==> src/rtl/cu_pkg.sv <==
// Shared definitions for the control sequencer: FSM states, control-word
// field positions and the fixed control-word values.
package cu_pkg;

  typedef enum logic [1:0] {
    ST_HALT  = 2'd0,
    ST_FETCH = 2'd1,
    ST_EXEC  = 2'd2
  } state_e;

  localparam int CW_W = 33;

  localparam int ALU_EN    = 32;
  localparam int ALU_BS    = 31;
  localparam int ALU_FS_HI = 30;
  localparam int ALU_FS_LO = 26;
  localparam int RF_B_EN   = 25;
  localparam int RF_SA_HI  = 24;
  localparam int RF_SA_LO  = 20;
  localparam int RF_SB_HI  = 19;
  localparam int RF_SB_LO  = 15;
  localparam int RF_DA_HI  = 14;
  localparam int RF_DA_LO  = 10;
  localparam int RF_W      = 9;
  localparam int RAM_EN    = 8;
  localparam int RAM_W     = 7;
  localparam int PC_EN     = 6;
  localparam int PC_FS_HI  = 5;
  localparam int PC_FS_LO  = 4;
  localparam int PC_IS     = 3;
  localparam int STATUS_LD = 2;
  localparam int NS_HI     = 1;
  localparam int NS_LO     = 0;

  localparam logic [1:0] PC_FS_HOLD = 2'b00;
  localparam logic [1:0] PC_FS_INC  = 2'b01;

  localparam logic [CW_W-1:0] NOP_CW = '0;

endpackage

==> src/rtl/cw_gate.sv <==
// Combinational control-word selection: NOP in HALT, PC step in FETCH,
// decoder word in EXEC with state-changing fields masked during a memory stall.
module cw_gate
  import cu_pkg::*;
(
  input  state_e            state,
  input  logic [CW_W-1:0]   cw_dec,
  input  logic              mem_ready,
  output logic [CW_W-1:0]   cw,
  output logic              fetch_req,
  output logic              stall
);

  always_comb begin
    cw        = NOP_CW;
    fetch_req = 1'b0;
    stall     = 1'b0;
    case (state)
      ST_FETCH: begin
        fetch_req = 1'b1;
        cw[PC_FS_HI:PC_FS_LO] = mem_ready ? PC_FS_INC : PC_FS_HOLD;
      end
      ST_EXEC: begin
        cw    = cw_dec;
        stall = (cw_dec[RAM_EN] | cw_dec[RAM_W]) & ~mem_ready;
        // RAM strobes stay up so the access can complete; nothing else commits
        if (stall) begin
          cw[RF_W]              = 1'b0;
          cw[STATUS_LD]         = 1'b0;
          cw[PC_FS_HI:PC_FS_LO] = PC_FS_HOLD;
        end
      end
      default: ;
    endcase
  end

endmodule

==> src/rtl/control_sequencer.sv <==
// Instruction sequencer: HALT/FETCH/EXEC FSM holding IR, phase, status flags
// and a retired-instruction counter; control word comes from cw_gate.
module control_sequencer
  import cu_pkg::*;
(
  input  logic              clock,
  input  logic              reset_n,
  input  logic              run,
  input  logic              mem_ready,
  input  logic [31:0]       instr_in,
  input  logic [CW_W-1:0]   cw_dec,
  input  logic [4:0]        alu_status,
  output logic [31:0]       ir,
  output logic [1:0]        phase,
  output logic [4:0]        status,
  output logic [CW_W-1:0]   cw,
  output logic              fetch_req,
  output logic              halted,
  output logic [15:0]       instr_count
);

  state_e      state_q, state_d;
  logic [31:0] ir_q;
  logic [1:0]  phase_q;
  logic [4:0]  status_q;
  logic [15:0] cnt_q;
  logic        stall;
  logic        advance;
  logic        retire;

  cw_gate u_cw_gate (
    .state     (state_q),
    .cw_dec    (cw_dec),
    .mem_ready (mem_ready),
    .cw        (cw),
    .fetch_req (fetch_req),
    .stall     (stall)
  );

  assign advance = (state_q == ST_EXEC) && !stall;
  assign retire  = advance && (cw_dec[NS_HI:NS_LO] == 2'b00);

  always_ff @(posedge clock or negedge reset_n) begin
    if (!reset_n) state_q <= ST_HALT;
    else          state_q <= state_d;
  end

  always_comb begin
    state_d = state_q;
    case (state_q)
      ST_HALT:  if (run)       state_d = ST_FETCH;
      ST_FETCH: if (mem_ready) state_d = ST_EXEC;
      ST_EXEC:  if (retire)    state_d = run ? ST_FETCH : ST_HALT;
      default:                 state_d = ST_HALT;
    endcase
  end

  always_ff @(posedge clock or negedge reset_n) begin
    if (!reset_n) begin
      ir_q     <= '0;
      phase_q  <= '0;
      status_q <= '0;
      cnt_q    <= '0;
    end else begin
      if (state_q == ST_FETCH && mem_ready) begin
        ir_q    <= instr_in;
        phase_q <= 2'b00;
      end
      if (advance) begin
        if (cw_dec[STATUS_LD])             status_q <= alu_status;
        if (cw_dec[NS_HI:NS_LO] != 2'b00)  phase_q  <= cw_dec[NS_HI:NS_LO];
      end
      if (retire) cnt_q <= cnt_q + 16'd1;
    end
  end

  assign ir          = ir_q;
  assign phase       = phase_q;
  assign status      = status_q;
  assign instr_count = cnt_q;
  assign halted      = (state_q == ST_HALT);

endmodule

==> config.mk <==
export PLATFORM = ihp-sg13g2
export DESIGN_NAME = control_sequencer
export DESIGN_NICKNAME = d
export VERILOG_FILES = /design/src/rtl/cu_pkg.sv /design/src/rtl/cw_gate.sv /design/src/rtl/control_sequencer.sv
export SDC_FILE = /design/constraint.sdc
export NUM_CORES = 1
export LEC_CHECK = 0
export BUFFER_PORTS_ARGS = -buffer_cell sg13g2_buf_2
export CELL_PAD_IN_SITES_DETAIL_PLACEMENT = 1
export CELL_PAD_IN_SITES_GLOBAL_PLACEMENT = 2
export CORE_ASPECT_RATIO = 2
export CORE_UTILIZATION = 25
export CTS_BUF_LIST = sg13g2_buf_4 sg13g2_buf_8 sg13g2_buf_16
export CTS_CLUSTER_DIAMETER = 40
export DETAILED_ROUTE_END_ITERATION = 16
export GPL_TIMING_DRIVEN = 0
export PLACE_DENSITY_LB_ADDON = 0.08
export SYNTH_ARGS = -nofsm -noshare
export SYNTH_HDL_FRONTEND = slang
export SYNTH_HIERARCHICAL = 1
export SYNTH_SLANG_ARGS = --single-unit
==> constraint.sdc <==
create_clock -name clock -period 1.8 [get_ports clock]
set_input_delay 0.09 -clock clock [delete_from_list [all_inputs] [get_ports clock]]
set_output_delay 0.09 -clock clock [all_outputs]
set_load 0.03 [all_outputs]
==> key figures, run 1 <==
Logic synthesis
  – Post-Syn Instances: 201
  – Area share of the largest cell type after synthesis: between 60% and 70%
  – Share of the yosys chip area belonging to registers: between 60% and 70%
  – Syn_area_per_cell: roughly 23 um^2
  – Ys flop type: dfrbpq_1
  – Post-Syn Nets: 275
  – Area of the mapped netlist: roughly 4600 um^2
  – Netlist cell types: 28
  – Synth top area cells: dfrbpq_1 (61%), mux2_1 (15%), and2_1 (6.7%)
  – Synth warn: 4
  – Leading area contributor after synthesis: dfrbpq_1
  – Yosys reg bits: 57

Detailed routing
  – Initial DRC count: around 120
  – Antenna viol nets, final: 0
  – Vias: around 2.3k
  – Routed wire length: between 10 and 15 mm
  – DRC viols: 0
  – Vias per Instance: 5.11
  – 1st-pass router iterations: 3
  – WL/cell: roughly 32 um

Placement
  – GPL Wtd Cong: around 0.60
  – Post-DP Area: 6170 um^2
  – Placed insts: 381
  – I/O Buffers: roughly 160
  – DPL Wire Length: about 11 mm

Cells and area
  – Area growth syn-to-layout: 66.2%
  – Share of layout cells above drive strength 1: a little over two fifths
  – Design area: roughly 7600 um^2
  – N_diodes: 0
  – Final cell count without fillers: ~440
  – Layout net count: 513

Clock network
  – Hold_buf cts: 39
  – Clk sink count: 57
  – Max clock buf depth: 2
  – CTS-repair resized insts: 0
  – Total CTS buffers: 17
  – Max H-tree Level: 4
  – Clock Pin Slew Worst Setup and Hold Paths: approximately 0.030 ns
  – CTS root buf: buf_8
  – CTS tree: built
  – Later-pin clock latency in the skew report: ~0.29 ns
  – Post-CTS Setup Repair Bufs: 0

STA
  – Final setup fails: 0
  – Max-fanout violation count: 1
  – Fin Clk Skew: around 0.0027 ns
  – Unrepaired setup endpoints after global routing: false
  – WHS: approximately 0.017 ns
  – Setup Total Neg Slack: 0 ns
  – Count of pins over their slew limit: 0
  – Fmax: between 600 and 700 MHz
  – Slew @ Worst Pin: 0.350 ns
  – Rel. slew slack: about 86%
  – Final period util: a little under nine tenths
  – Min cycle time layout: around 1.5 ns
  – Fin. Hold Viols: 0

Power
  – Part of the power in registers: ~40%
  – Cell Int Power: approximately 4600 uW
  – Power Density: approximately 830 nW/um^2
  – Sw Share: 27.9%
  – Combinational share of power: 30.6%
  – Clk pwr share: a little under 30%
  – Psw: roughly 1800 uW
  – Static leakage: between 0.6 and 0.7 uW
  – Largest vdd supply drop: 4.98 mV

Global routing
  – Global-route wire length before repair: between 20 and 25 mm
  – Total global routing overflow: 0
  – Antenna violations before repair: 0
  – Largest net degree at the start of global routing: 17
  – Total global-route track usage: under 10%
  – Vias in the first global route: ~2.7k

Critical path
  – Type of origin of the critical path: flop
  – Critical path type: reg -> reg
  – Crit-path max cell delay: 0.34 ns
  – Required @ worst endpoint: 1.97 ns
  – Setup crit end kind: flop
  – Arr. time, crit path: between 1.5 and 2 ns
  – R2r worst-path depth: 7
  – Crit-path cells: buf_1 > nand2b_1 > nor3_1 > or3_2 > nor4_2 > nand4_1 > xnor2_1
  – R2R setup slack: 0.26 ns
  – R2R Path Start: state_q[0]
  – Crit-path max FO: 8
  – Slowest cell on the critical path: nor4_2
  – Worst reg2reg path endpoint: instr_count[15]

Floorplanning
  – Core Area: between 15000 and 20000 um^2
  – Chip Height: roughly 230 um
  – Die X-Extent: 131 um
  – Tap Cells: 0
  – Starting Density: around a quarter
  – IO Count: around 160
  – Die area: 29600 um^2
  – Site Rows: 50

Status
  – Failing checks: max-fanout violations
  – Outcome: finished with violations

Min path
  – Hold Path End: phase[1]
  – Worst hold stages: 2
  – Hold WC Path Type: in -> reg
  – Hold_sp: cw_dec[1]

Job
  – Max Cap Viol: 0
logic make-up (layout without fill, tap and decap cells):
kind of cell,after synthesis,count (layout),synth area share (%)
buffers and inverters,10,253,2.18
DFF,57,57,61.1
AOI/OAI and AO/OA,8,8,1.75
xor gates and xnor gates,16,16,5.08
and+or+nand+nor,73,73,15.2
muxes,37,37,14.7
worst max-delay path by stage:
stage | slack [ns] | end | cells past startpoint | start
after global placement | 0.28 | instr_count[15] | 6 | state_q[0]
final | 0.26 | instr_count[15] | 7 | state_q[0]
after detailed placement | 0.22 | instr_count[15] | 7 | state_q[0]
after global routing | 0.06 | instr_count[15] | 7 | state_q[0]
after floorplan | 0.53 | instr_count[14] | 6 | state_q[0]
after CTS | 0.21 | instr_count[15] | 7 | state_q[0]
critical path: cells and delay by family (launching register included):
| family | cells | cell delay (ns) |
|---|---|---|
| DFF | 1 | 0.19 |
| xor gates and xnor gates | 1 | 0.12 |
| buffers and inverters | 1 | 0.15 |
| and+or+nand+nor | 5 | 0.98 |
placed cells by master, fill, tap and decap left out, types with 5 or more instances in the layout:
cell / Yosys / routed
buf_16: 0 / 16
buf_1: 5 / 22
nand2_1: 8 / 8
mux2_1: 37 / 37
dfrbpq_1: 57 / 57
xnor2_1: 10 / 10
buf_2: 0 / 163
nand4_1: 5 / 5
inv_1: 2 / 9
nor2_1: 5 / 5
and2_1: 34 / 34
xor2_1: 6 / 6
dlygate4sd3_1: 0 / 39
state kept, by name, indices dropped and copies added, names as in the netlist:
register / cells
ir: 32
state_q: 2
instr_count: 16
status: 5
phase: 2
through the flow:
stage | utilization (%) | setup slack (ns) | total power, uW
3_5_place_dp | 34.4 | 0.222 | 4470
6_report | 42.3 | 0.256 | 6330
4_1_cts | 42.3 | 0.212 | 6390
5_1_grt | 42.3 | 0.0608 | 6590
3_3_place_gp | 33.7 | 0.278 | 4420
2_1_floorplan | - | 0.532 | 3690
power groups by stage:
stage          Clock, uW  Combinational [uW]  Sequential, uW
2_1_floorplan          0                 698            2990
3_3_place_gp           0                1830            2590
3_5_place_dp           0                1890            2570
4_1_cts             1860                1960            2570
5_1_grt             1910                2070            2610
6_report            1830                1940            2560
final cells by class:
type | instances | area [um^2]
Fill cell | 1214 | 10400
Timing Repair Buffer | 219 | 2240
Clock inverter | 7 | 38.1
Sequential cell | 57 | 2790
Multi-Input combinational cell | 134 | 1680
Clock buffer | 17 | 749
Buffer | 8 | 88.9
Inverter | 2 | 10.9
layer usage:
layer	GRT usage, %	wire, um
Metal2	17.7	7660
Metal3	10.4	6390
Metal4	0	0
Metal5	0	0
synthesized netlist by cell type (3+ instances only):
library cell,n
a21oi_1,3
nand3_1,3
nand3b_1,3
and2_1,34
nor2_1,5
mux2_1,37
dfrbpq_1,57
nand2_1,8
buf_1,5
o21ai_1,3
xnor2_1,10
xor2_1,6
nand4_1,5
nand2b_1,3
(Power assumes the default switching activity.)
==> run 2: changes to the inputs <==
Settings changed: PLACE_DENSITY set to 0.74, PLACE_DENSITY_LB_ADDON 0.08 to not set.
==> run 2 against run 1 <==
  * The run still ends with max-fanout violations unresolved
  * Clock power about the same
  * Worst hold slack better by 0.0096 ns
  * Critical path depth stayed put
  * Global-route usage grew 0.25 points
  * Clock-buffer cell count unchanged
  * Critical endpoint unchanged
  * Total power increased by 0.10%
  * Design area unchanged
  * Wire length up 5.1%
==> key figures, run 2 (synthesis results as in run 1) <==
Clock network
  – CTS tree: built
  – Hold_buf cts: 39 (unchanged)
  – Max clock buf depth: 2 (unchanged)
  – Post-CTS Setup Repair Bufs: 0 (unchanged)
  – Total CTS buffers: 17 (unchanged)
  – Max H-tree Level: 4 (unchanged)
  – Clock Pin Slew Worst Setup and Hold Paths: 0.03 ns (about the same)
  – CTS-repair resized insts: 0 (unchanged)
  – Later-pin clock latency in the skew report: 0.29 ns (about the same)
  – CTS root buf: buf_8
  – Clk sink count: 57 (unchanged)

Critical path
  – Setup crit end kind: flop
  – Crit-path cells: buf_1 > nand2b_1 > nor3_1 > or3_2 > nor4_2 > nand4_1 > xnor2_1
  – R2r worst-path depth: 7 (unchanged)
  – Slowest cell on the critical path: nor4_2
  – Required @ worst endpoint: 1.97 ns (about the same)
  – Critical path type: reg -> reg
  – Crit-path max FO: 8 (unchanged)
  – CP delay by family, top: simple AND/OR/NAND/NOR gates
  – Worst Path Buf+Inv: 1 (unchanged)
  – Crit-path max cell delay: 0.35 ns (about the same)
  – Type of origin of the critical path: flop
  – CP Depth: 7 (unchanged)
  – Arr. time, crit path: 1.73 ns (about the same)

Cells and area
  – Layout net count: 513 (unchanged)
  – Number of flip-flops in the largest register: 32 (unchanged)
  – N_diodes: 0 (unchanged)
  – Share of layout cells above drive strength 1: 42.1% (unchanged)
  – Commonest cells after routing, fill and taps aside: buf_2 (163), dfrbpq_1 (57), dlygate4sd3_1 (39), mux2_1 (37), and2_1 (34)
  – Most common cell after layout, fill and taps aside: buf_2
  – Area of the multi-input gates: 1680 um^2 (unchanged)
  – Area growth syn-to-layout: 66.2% (unchanged)
  – Fillcell total: 1184 (-2.5%)
  – Register Area: 2790 um^2 (unchanged)

Placement
  – Post-place setup slack: 0.218 ns (-0.00372 ns)
  – DPL Wire Length: 11.4 mm (+1.2%)
  – GPL Wtd Cong: 0.635 (+5.4%)
  – I/O Buffers: 163 (unchanged)

STA
  – Setup Total Neg Slack: 0 ns (unchanged)
  – Setup ws final: 0.238 ns (-0.0183 ns)
  – Fin Clk Skew: 0.00379 ns (+0.00106 ns)
  – Min cycle time layout: 1.56 ns (+0.0183 ns)
  – Fin. Hold Viols: 0 (unchanged)
  – Max-fanout violation count: 1 (unchanged)
  – Fmax: 640 MHz (-1.2%)
  – Final setup fails: 0 (unchanged)
  – Slew @ Worst Pin: 0.357 ns (+0.00710 ns)
  – WHS: 0.0263 ns (+0.00962 ns)
  – Final period util: 86.8% (+1.0 points)
  – Rel. slew slack: 85.8% (-0.28 points)
  – Unrepaired setup endpoints after global routing: false
  – Count of pins over their slew limit: 0 (unchanged)

Global routing
  – Total global routing overflow: 0 (unchanged)
  – Largest net degree at the start of global routing: 17 (unchanged)
  – Global-route wire length before repair: 21.6 mm (+3.3%)
  – Vias in the first global route: 2676 (+0.49%)
  – Antenna violations before repair: 0 (unchanged)
  – Total global-route track usage: 7.05% (+0.25 points)

Detailed routing
  – WL/cell: 33.2 um (+5.1%)
  – Metal4 WL: 15 um (+15 um)
  – Metal2 WL: 8.14 mm (+6.3%)
  – Vias per Instance: 5.30 (+3.8%)
  – DR WL Metal3: 6.61 mm (+3.3%)
  – 1st-pass router iterations: 4 (+1)
  – Antenna viol nets, final: 0 (unchanged)
  – DRC viols: 0 (unchanged)
  – Vias: 2354 (+3.8%)
  – Initial DRC count: 102 (-14%)
  – Routed wire length: 14.8 mm (+5.1%)

Power
  – Power Density: 834 nW/um^2 (+0.10%)
  – Static leakage: 0.684 uW (+0.87%)
  – Largest vdd supply drop: 5.81 mV (+17%)

Floorplanning
  – IO Count: 164 (unchanged)
  – Tap Cells: 0 (unchanged)
  – Chip Height: 226 um (unchanged)
  – Starting Density: 25.5% (unchanged)
  – Site Rows: 50 (unchanged)
  – Core Area: 18000 um^2 (unchanged)
  – Die X-Extent: 131 um (unchanged)
  – Die area: 29600 um^2 (unchanged)

Min path
  – Hold WC Path Type: in -> reg
  – Worst hold stages: 2 (unchanged)

Job
  – Max Cap Viol: 0 (unchanged)

Status
  – Outcome: finished with violations
  – Failing checks: max-fanout violations
[run 2: final cells by class]
cell class	count	share of cell area, %
plain buffers	8	1.17
clock buffers	17	9.86
clock inverters	7	0.501
inverters	2	0.143
multi-input cells	134	22.1
flip-flops and latches	57	36.7
repair buffers	219	29.5
[run 2: where the power goes]
group / internal, uW / switching, uW
Combinational: 841 / 1090
Sequential: 2390 / 181
Clock: 1340 / 498
Total: 4570 / 1770
[run 2: worst reg2reg max path, delay by kind of cell (launching register included)]
family                 cells  stage delay [ns]
AND/OR/NAND/NOR            5             0.98
flip-flops                 1             0.19
XOR/XNOR                   1             0.12
buffers and inverters      1             0.16
[run 2: per-stage QoR]
step / cells / power (uW) / cell area (um^2) / utilization (%)
2_1_floorplan: 201 / 3690 / 4570 / -
3_3_place_gp: 364 / 4390 / 6050 / 33.7
3_5_place_dp: 381 / 4460 / 6170 / 34.4
4_1_cts: 444 / 6380 / 7600 / 42.3
5_1_grt: 444 / 6600 / 7600 / 42.3
6_report: 444 / 6340 / 7600 / 42.3
[run 2: final timing paths]
kind	startpoint	endpoint	slack, ns
hold / removal	cw_dec[1]	phase[1]	0.03
setup / recovery	state_q[0]	instr_count[15]	0.24
hold reg to reg	instr_count[4]	instr_count[4]	0.29
min in group asynchronous	reset_n	instr_count[0]	0.18
max in group asynchronous	reset_n	ir[23]	1.29
setup reg to reg	state_q[0]	instr_count[15]	0.24
[run 2: per-layer routing]
| layer | GRT usage, % | part of all wire [%] |
|---|---|---|
| Metal3 | 10.5 | 45 |
| Metal5 | 0 | 0 |
| Metal4 | 0 | 0.10 |
| Metal2 | 18.8 | 55 |
==> run 3: changes to the inputs <==
Settings changed: ABC_AREA set to 1, PLACE_DENSITY 0.74 to 0.73.
==> run 3 against run 2 <==
  * Clock skew is 0.0040 ns higher
  * Register-to-register slack got worse by 0.08 ns
  * Largest power group unchanged
  * The run still ends with max-fanout violations unresolved
  * Largest cell class unchanged
  * Wire length up 1.3%
==> key figures, run 3 <==
Critical path
  – Crit-path cells: nand2_2 > buf_8 > buf_4 > nor2_2 > nand3b_1 > nor3_2 > buf_1 > nand2_2 > nor2_2 > nand2_2 > nor2b_2 > nand2_2 > nor2_2 > xnor2_1
  – Worst path most repeated cell: nand2_2
  – CP delay by family, top: simple AND/OR/NAND/NOR gates
  – Type of origin of the critical path: flop
  – Slowest cell on the critical path: dfrbpq_1
  – Arr. time, crit path: 1.80 ns (+0.07 ns)
  – Worst Path Buf+Inv: 3 (+2)
  – Required @ worst endpoint: 1.96 ns (about the same)
  – Crit-path max cell delay: 0.23 ns (-0.12 ns)
  – Setup crit end kind: flop
  – Critical path type: reg -> reg
  – Crit-path max FO: 8 (unchanged)

STA
  – Rel. slew slack: 89.2% (+3.4 points)
  – WHS: 0.0137 ns (-0.0126 ns)
  – Slew @ Worst Pin: 0.271 ns (-0.0861 ns)
  – Final setup fails: 0 (unchanged)
  – Fmax: 609 MHz (-4.8%)
  – Fin. Hold Viols: 0 (unchanged)
  – Max-fanout violation count: 1 (unchanged)
  – Unrepaired setup endpoints after global routing: false
  – Final period util: 91.2% (+4.4 points)
  – Count of pins over their slew limit: 0 (unchanged)
  – Fin Clk Skew: 0.00776 ns (+0.00397 ns)
  – Min cycle time layout: 1.64 ns (+0.0789 ns)

Power
  – Static leakage: 0.717 uW (+4.7%)
  – Final Total Pwr: 6470 uW (+2.1%)
  – Largest vdd supply drop: 10.3 mV (+77%)
  – Combinational share of power: 31.9% (+1.4 points)
  – Clk pwr share: 28.5% (-0.5 points)
  – Psw: 1870 uW (+5.3%)
  – Sw Share: 28.8% (+0.88 points)
  – Power Density: 823 nW/um^2 (-1.3%)
  – Cell Int Power: 4610 uW (+0.83%)
  – Part of the power in registers: 39.6% (-0.9 points)

Logic synthesis
  – Synth warn: 4 (unchanged)
  – Synth top area cells: dfrbpq_1 (58%), mux2_1 (14%), nor2b_2 (8.2%)
  – Synth cell count leaders: dfrbpq_1 (57), mux2_1 (37), nor2b_2 (31)
  – Leading area contributor after synthesis: dfrbpq_1
  – Area of the mapped netlist: 4810 um^2 (+5.3%)
  – Post-Syn Instances: 224 (+11%)
  – Post-Syn Nets: 298 (+8.4%)
  – Netlist cell types: 24 (-14%)
  – Ys flop type: dfrbpq_1
  – Most frequent cell after synthesis: dfrbpq_1
  – Yosys reg bits: 57 (unchanged)
  – Share of the yosys chip area belonging to registers: 58.0% (-3.1 points)
  – Syn_area_per_cell: 21.5 um^2 (-5.5%)
  – Area share of the largest cell type after synthesis: 58.0% (-3.1 points)

Detailed routing
  – Top layer in use: Metal4
  – Initial DRC count: 82 (-20%)
  – Routed wire length: 14.9 mm (+1.3%)
  – WL/cell: 31.7 um (-4.7%)
  – Vias per Instance: 4.97 (-6.2%)
  – DR WL Metal3: 6.38 mm (-3.5%)
  – Vias: 2348 (-0.25%)
  – DRC viols: 0 (unchanged)
  – 1st-pass router iterations: 4 (unchanged)
  – Metal4 WL: 105 um (+600%)
  – Metal2 WL: 8.46 mm (+4.0%)
  – Antenna viol nets, final: 0 (unchanged)

Placement
  – GPL Wtd Cong: 0.605 (-4.7%)
  – DPL Wire Length: 11.8 mm (+3.3%)
  – Placed insts: 403 (+5.8%)
  – Post-DP Area: 6410 um^2 (+3.8%)
  – I/O Buffers: 163 (unchanged)

Clock network
  – CTS tree: built
  – Clock Pin Slew Worst Setup and Hold Paths: 0.03 ns (about the same)
  – Clk sink count: 57 (unchanged)
  – Max clock buf depth: 2 (unchanged)
  – CTS root buf: buf_8
  – Later-pin clock latency in the skew report: 0.29 ns (about the same)
  – Total CTS buffers: 17 (unchanged)
  – Max H-tree Level: 4 (unchanged)

Cells and area
  – Share of layout cells above drive strength 1: 49.2% (+7.0 points)
  – Layout net count: 541 (+5.5%)
  – Commonest cells after routing, fill and taps aside: buf_2 (165), dfrbpq_1 (56), mux2_1 (37), dlygate4sd3_1 (36), nor2b_2 (31)
  – Area growth syn-to-layout: 63.3%
  – Number of flip-flops in the largest register: 32 (unchanged)
  – Final core utilization: 41.9% (-0.45 points)
  – Design area: 7860 um^2 (+3.5%)
  – Final cell count without fillers: 472 (+6.3%)
  – Most common cell after layout, fill and taps aside: buf_2
  – N_diodes: 0 (unchanged)

Min path
  – Hold WC Path Type: in -> reg

Floorplanning
  – Die area: 30800 um^2 (+4.2%)
  – Core Area: 18800 um^2 (+4.6%)
  – Site Rows: 51 (+2.0%)
  – Die X-Extent: 133 um (+1.9%)
  – Chip Height: 231 um (+2.2%)
  – Tap Cells: 0 (unchanged)
  – IO Count: 164 (unchanged)
  – Starting Density: 25.6% (+0.17 points)

Global routing
  – Total global-route track usage: 6.76% (-0.29 points)
  – Vias in the first global route: 2669 (-0.26%)
  – Global-route wire length before repair: 21.7 mm (+0.43%)
  – Antenna violations before repair: 0 (unchanged)
  – Total global routing overflow: 0 (unchanged)
  – Largest net degree at the start of global routing: 17 (unchanged)

Status
  – Outcome: finished with violations
  – Failing checks: max-fanout violations

Job
  – Max Cap Viol: 0 (unchanged)
run 3: cell types whose count changed in the layout (fill, tap and decap cells not counted), moves of 7 or more:
cell     change
nor2b_2     +30
inv_1        +9
nand2_1      +9
and2_1      -34
nor2_1       +7
run 3: per-stage QoR:
| step | setup TNS (ns) | setup WS [ns] |
|---|---|---|
| detailed placement | -1.60 | -0.310 |
| global route | 0 | 0.00563 |
| finish | 0 | 0.159 |
| CTS | 0 | 0.0253 |
| global placement | 0 | 0.146 |
| floorplan | 0 | 0.371 |
run 3: power groups by stage:
stage	Sequential [uW]	Clock (uW)	Combinational (uW)
after global routing	2610	1930	2200
after floorplan	2980	0	801
final	2570	1840	2060
after detailed placement	2580	0	1990
after global placement	2570	0	1930
after CTS	2570	1870	2050
run 3: routing by layer:
layer   GRT usage (%)  up-vias
Metal5              0        -
Metal4              0        0
Metal3           9.86       13
Metal2           18.1     1067
Metal1              -     1268
run 3: cell type report:
type / count / area [um^2]
Buffer: 8 / 123
Clock buffer: 17 / 749
Clock inverter: 7 / 38.1
Fill cell: 1263 / 10900
Inverter: 15 / 92.5
Multi-Input combinational cell: 144 / 1810
Sequential cell: 57 / 2790
Timing Repair Buffer: 224 / 2260
run 3: timing repair:
action	CTS	global route
gates resized for setup	4	0
setup buffers	3	6
endpoints found under the hold margin	33	3
setup endpoints to repair	12	7
hold buffers	33	3
pin swaps	2	1
run 3: logic make-up after synthesis:
kind of cell           synth area share [%]
AND/OR/NAND/NOR                        18.7
flip-flops                             58.0
buffers and inverters                  4.49
AO/OA/AOI/OAI                          1.21
multiplexers                           13.9
XOR/XNOR                               3.62
run 3: worst register-to-register path: stages (launching register included):
cell and delay, ns:
dfrbpq_1 0.23, nand2_2 0.09, buf_8 0.09, buf_4 0.12
nor2_2 0.05, nand3b_1 0.16, nor3_2 0.13, buf_1 0.11
nand2_2 0.06, nor2_2 0.08, nand2_2 0.07, nor2b_2 0.08
nand2_2 0.08, nor2_2 0.06, xnor2_1 0.10
run 3: final timing paths:
path | start | end | slack (ns) | depth (start not counted)
min in group asynchronous | reset_n | ir[17] | 0.17 | 2
min reg2reg | instr_count[4] | instr_count[4] | 0.29 | 1
min | cw_dec[0] | phase[0] | 0.01 | 3
max in group asynchronous | reset_n | instr_count[6] | 1.05 | 4
max reg2reg | state_q[1] | instr_count[10] | 0.16 | 14
max | state_q[1] | instr_count[10] | 0.16 | 14
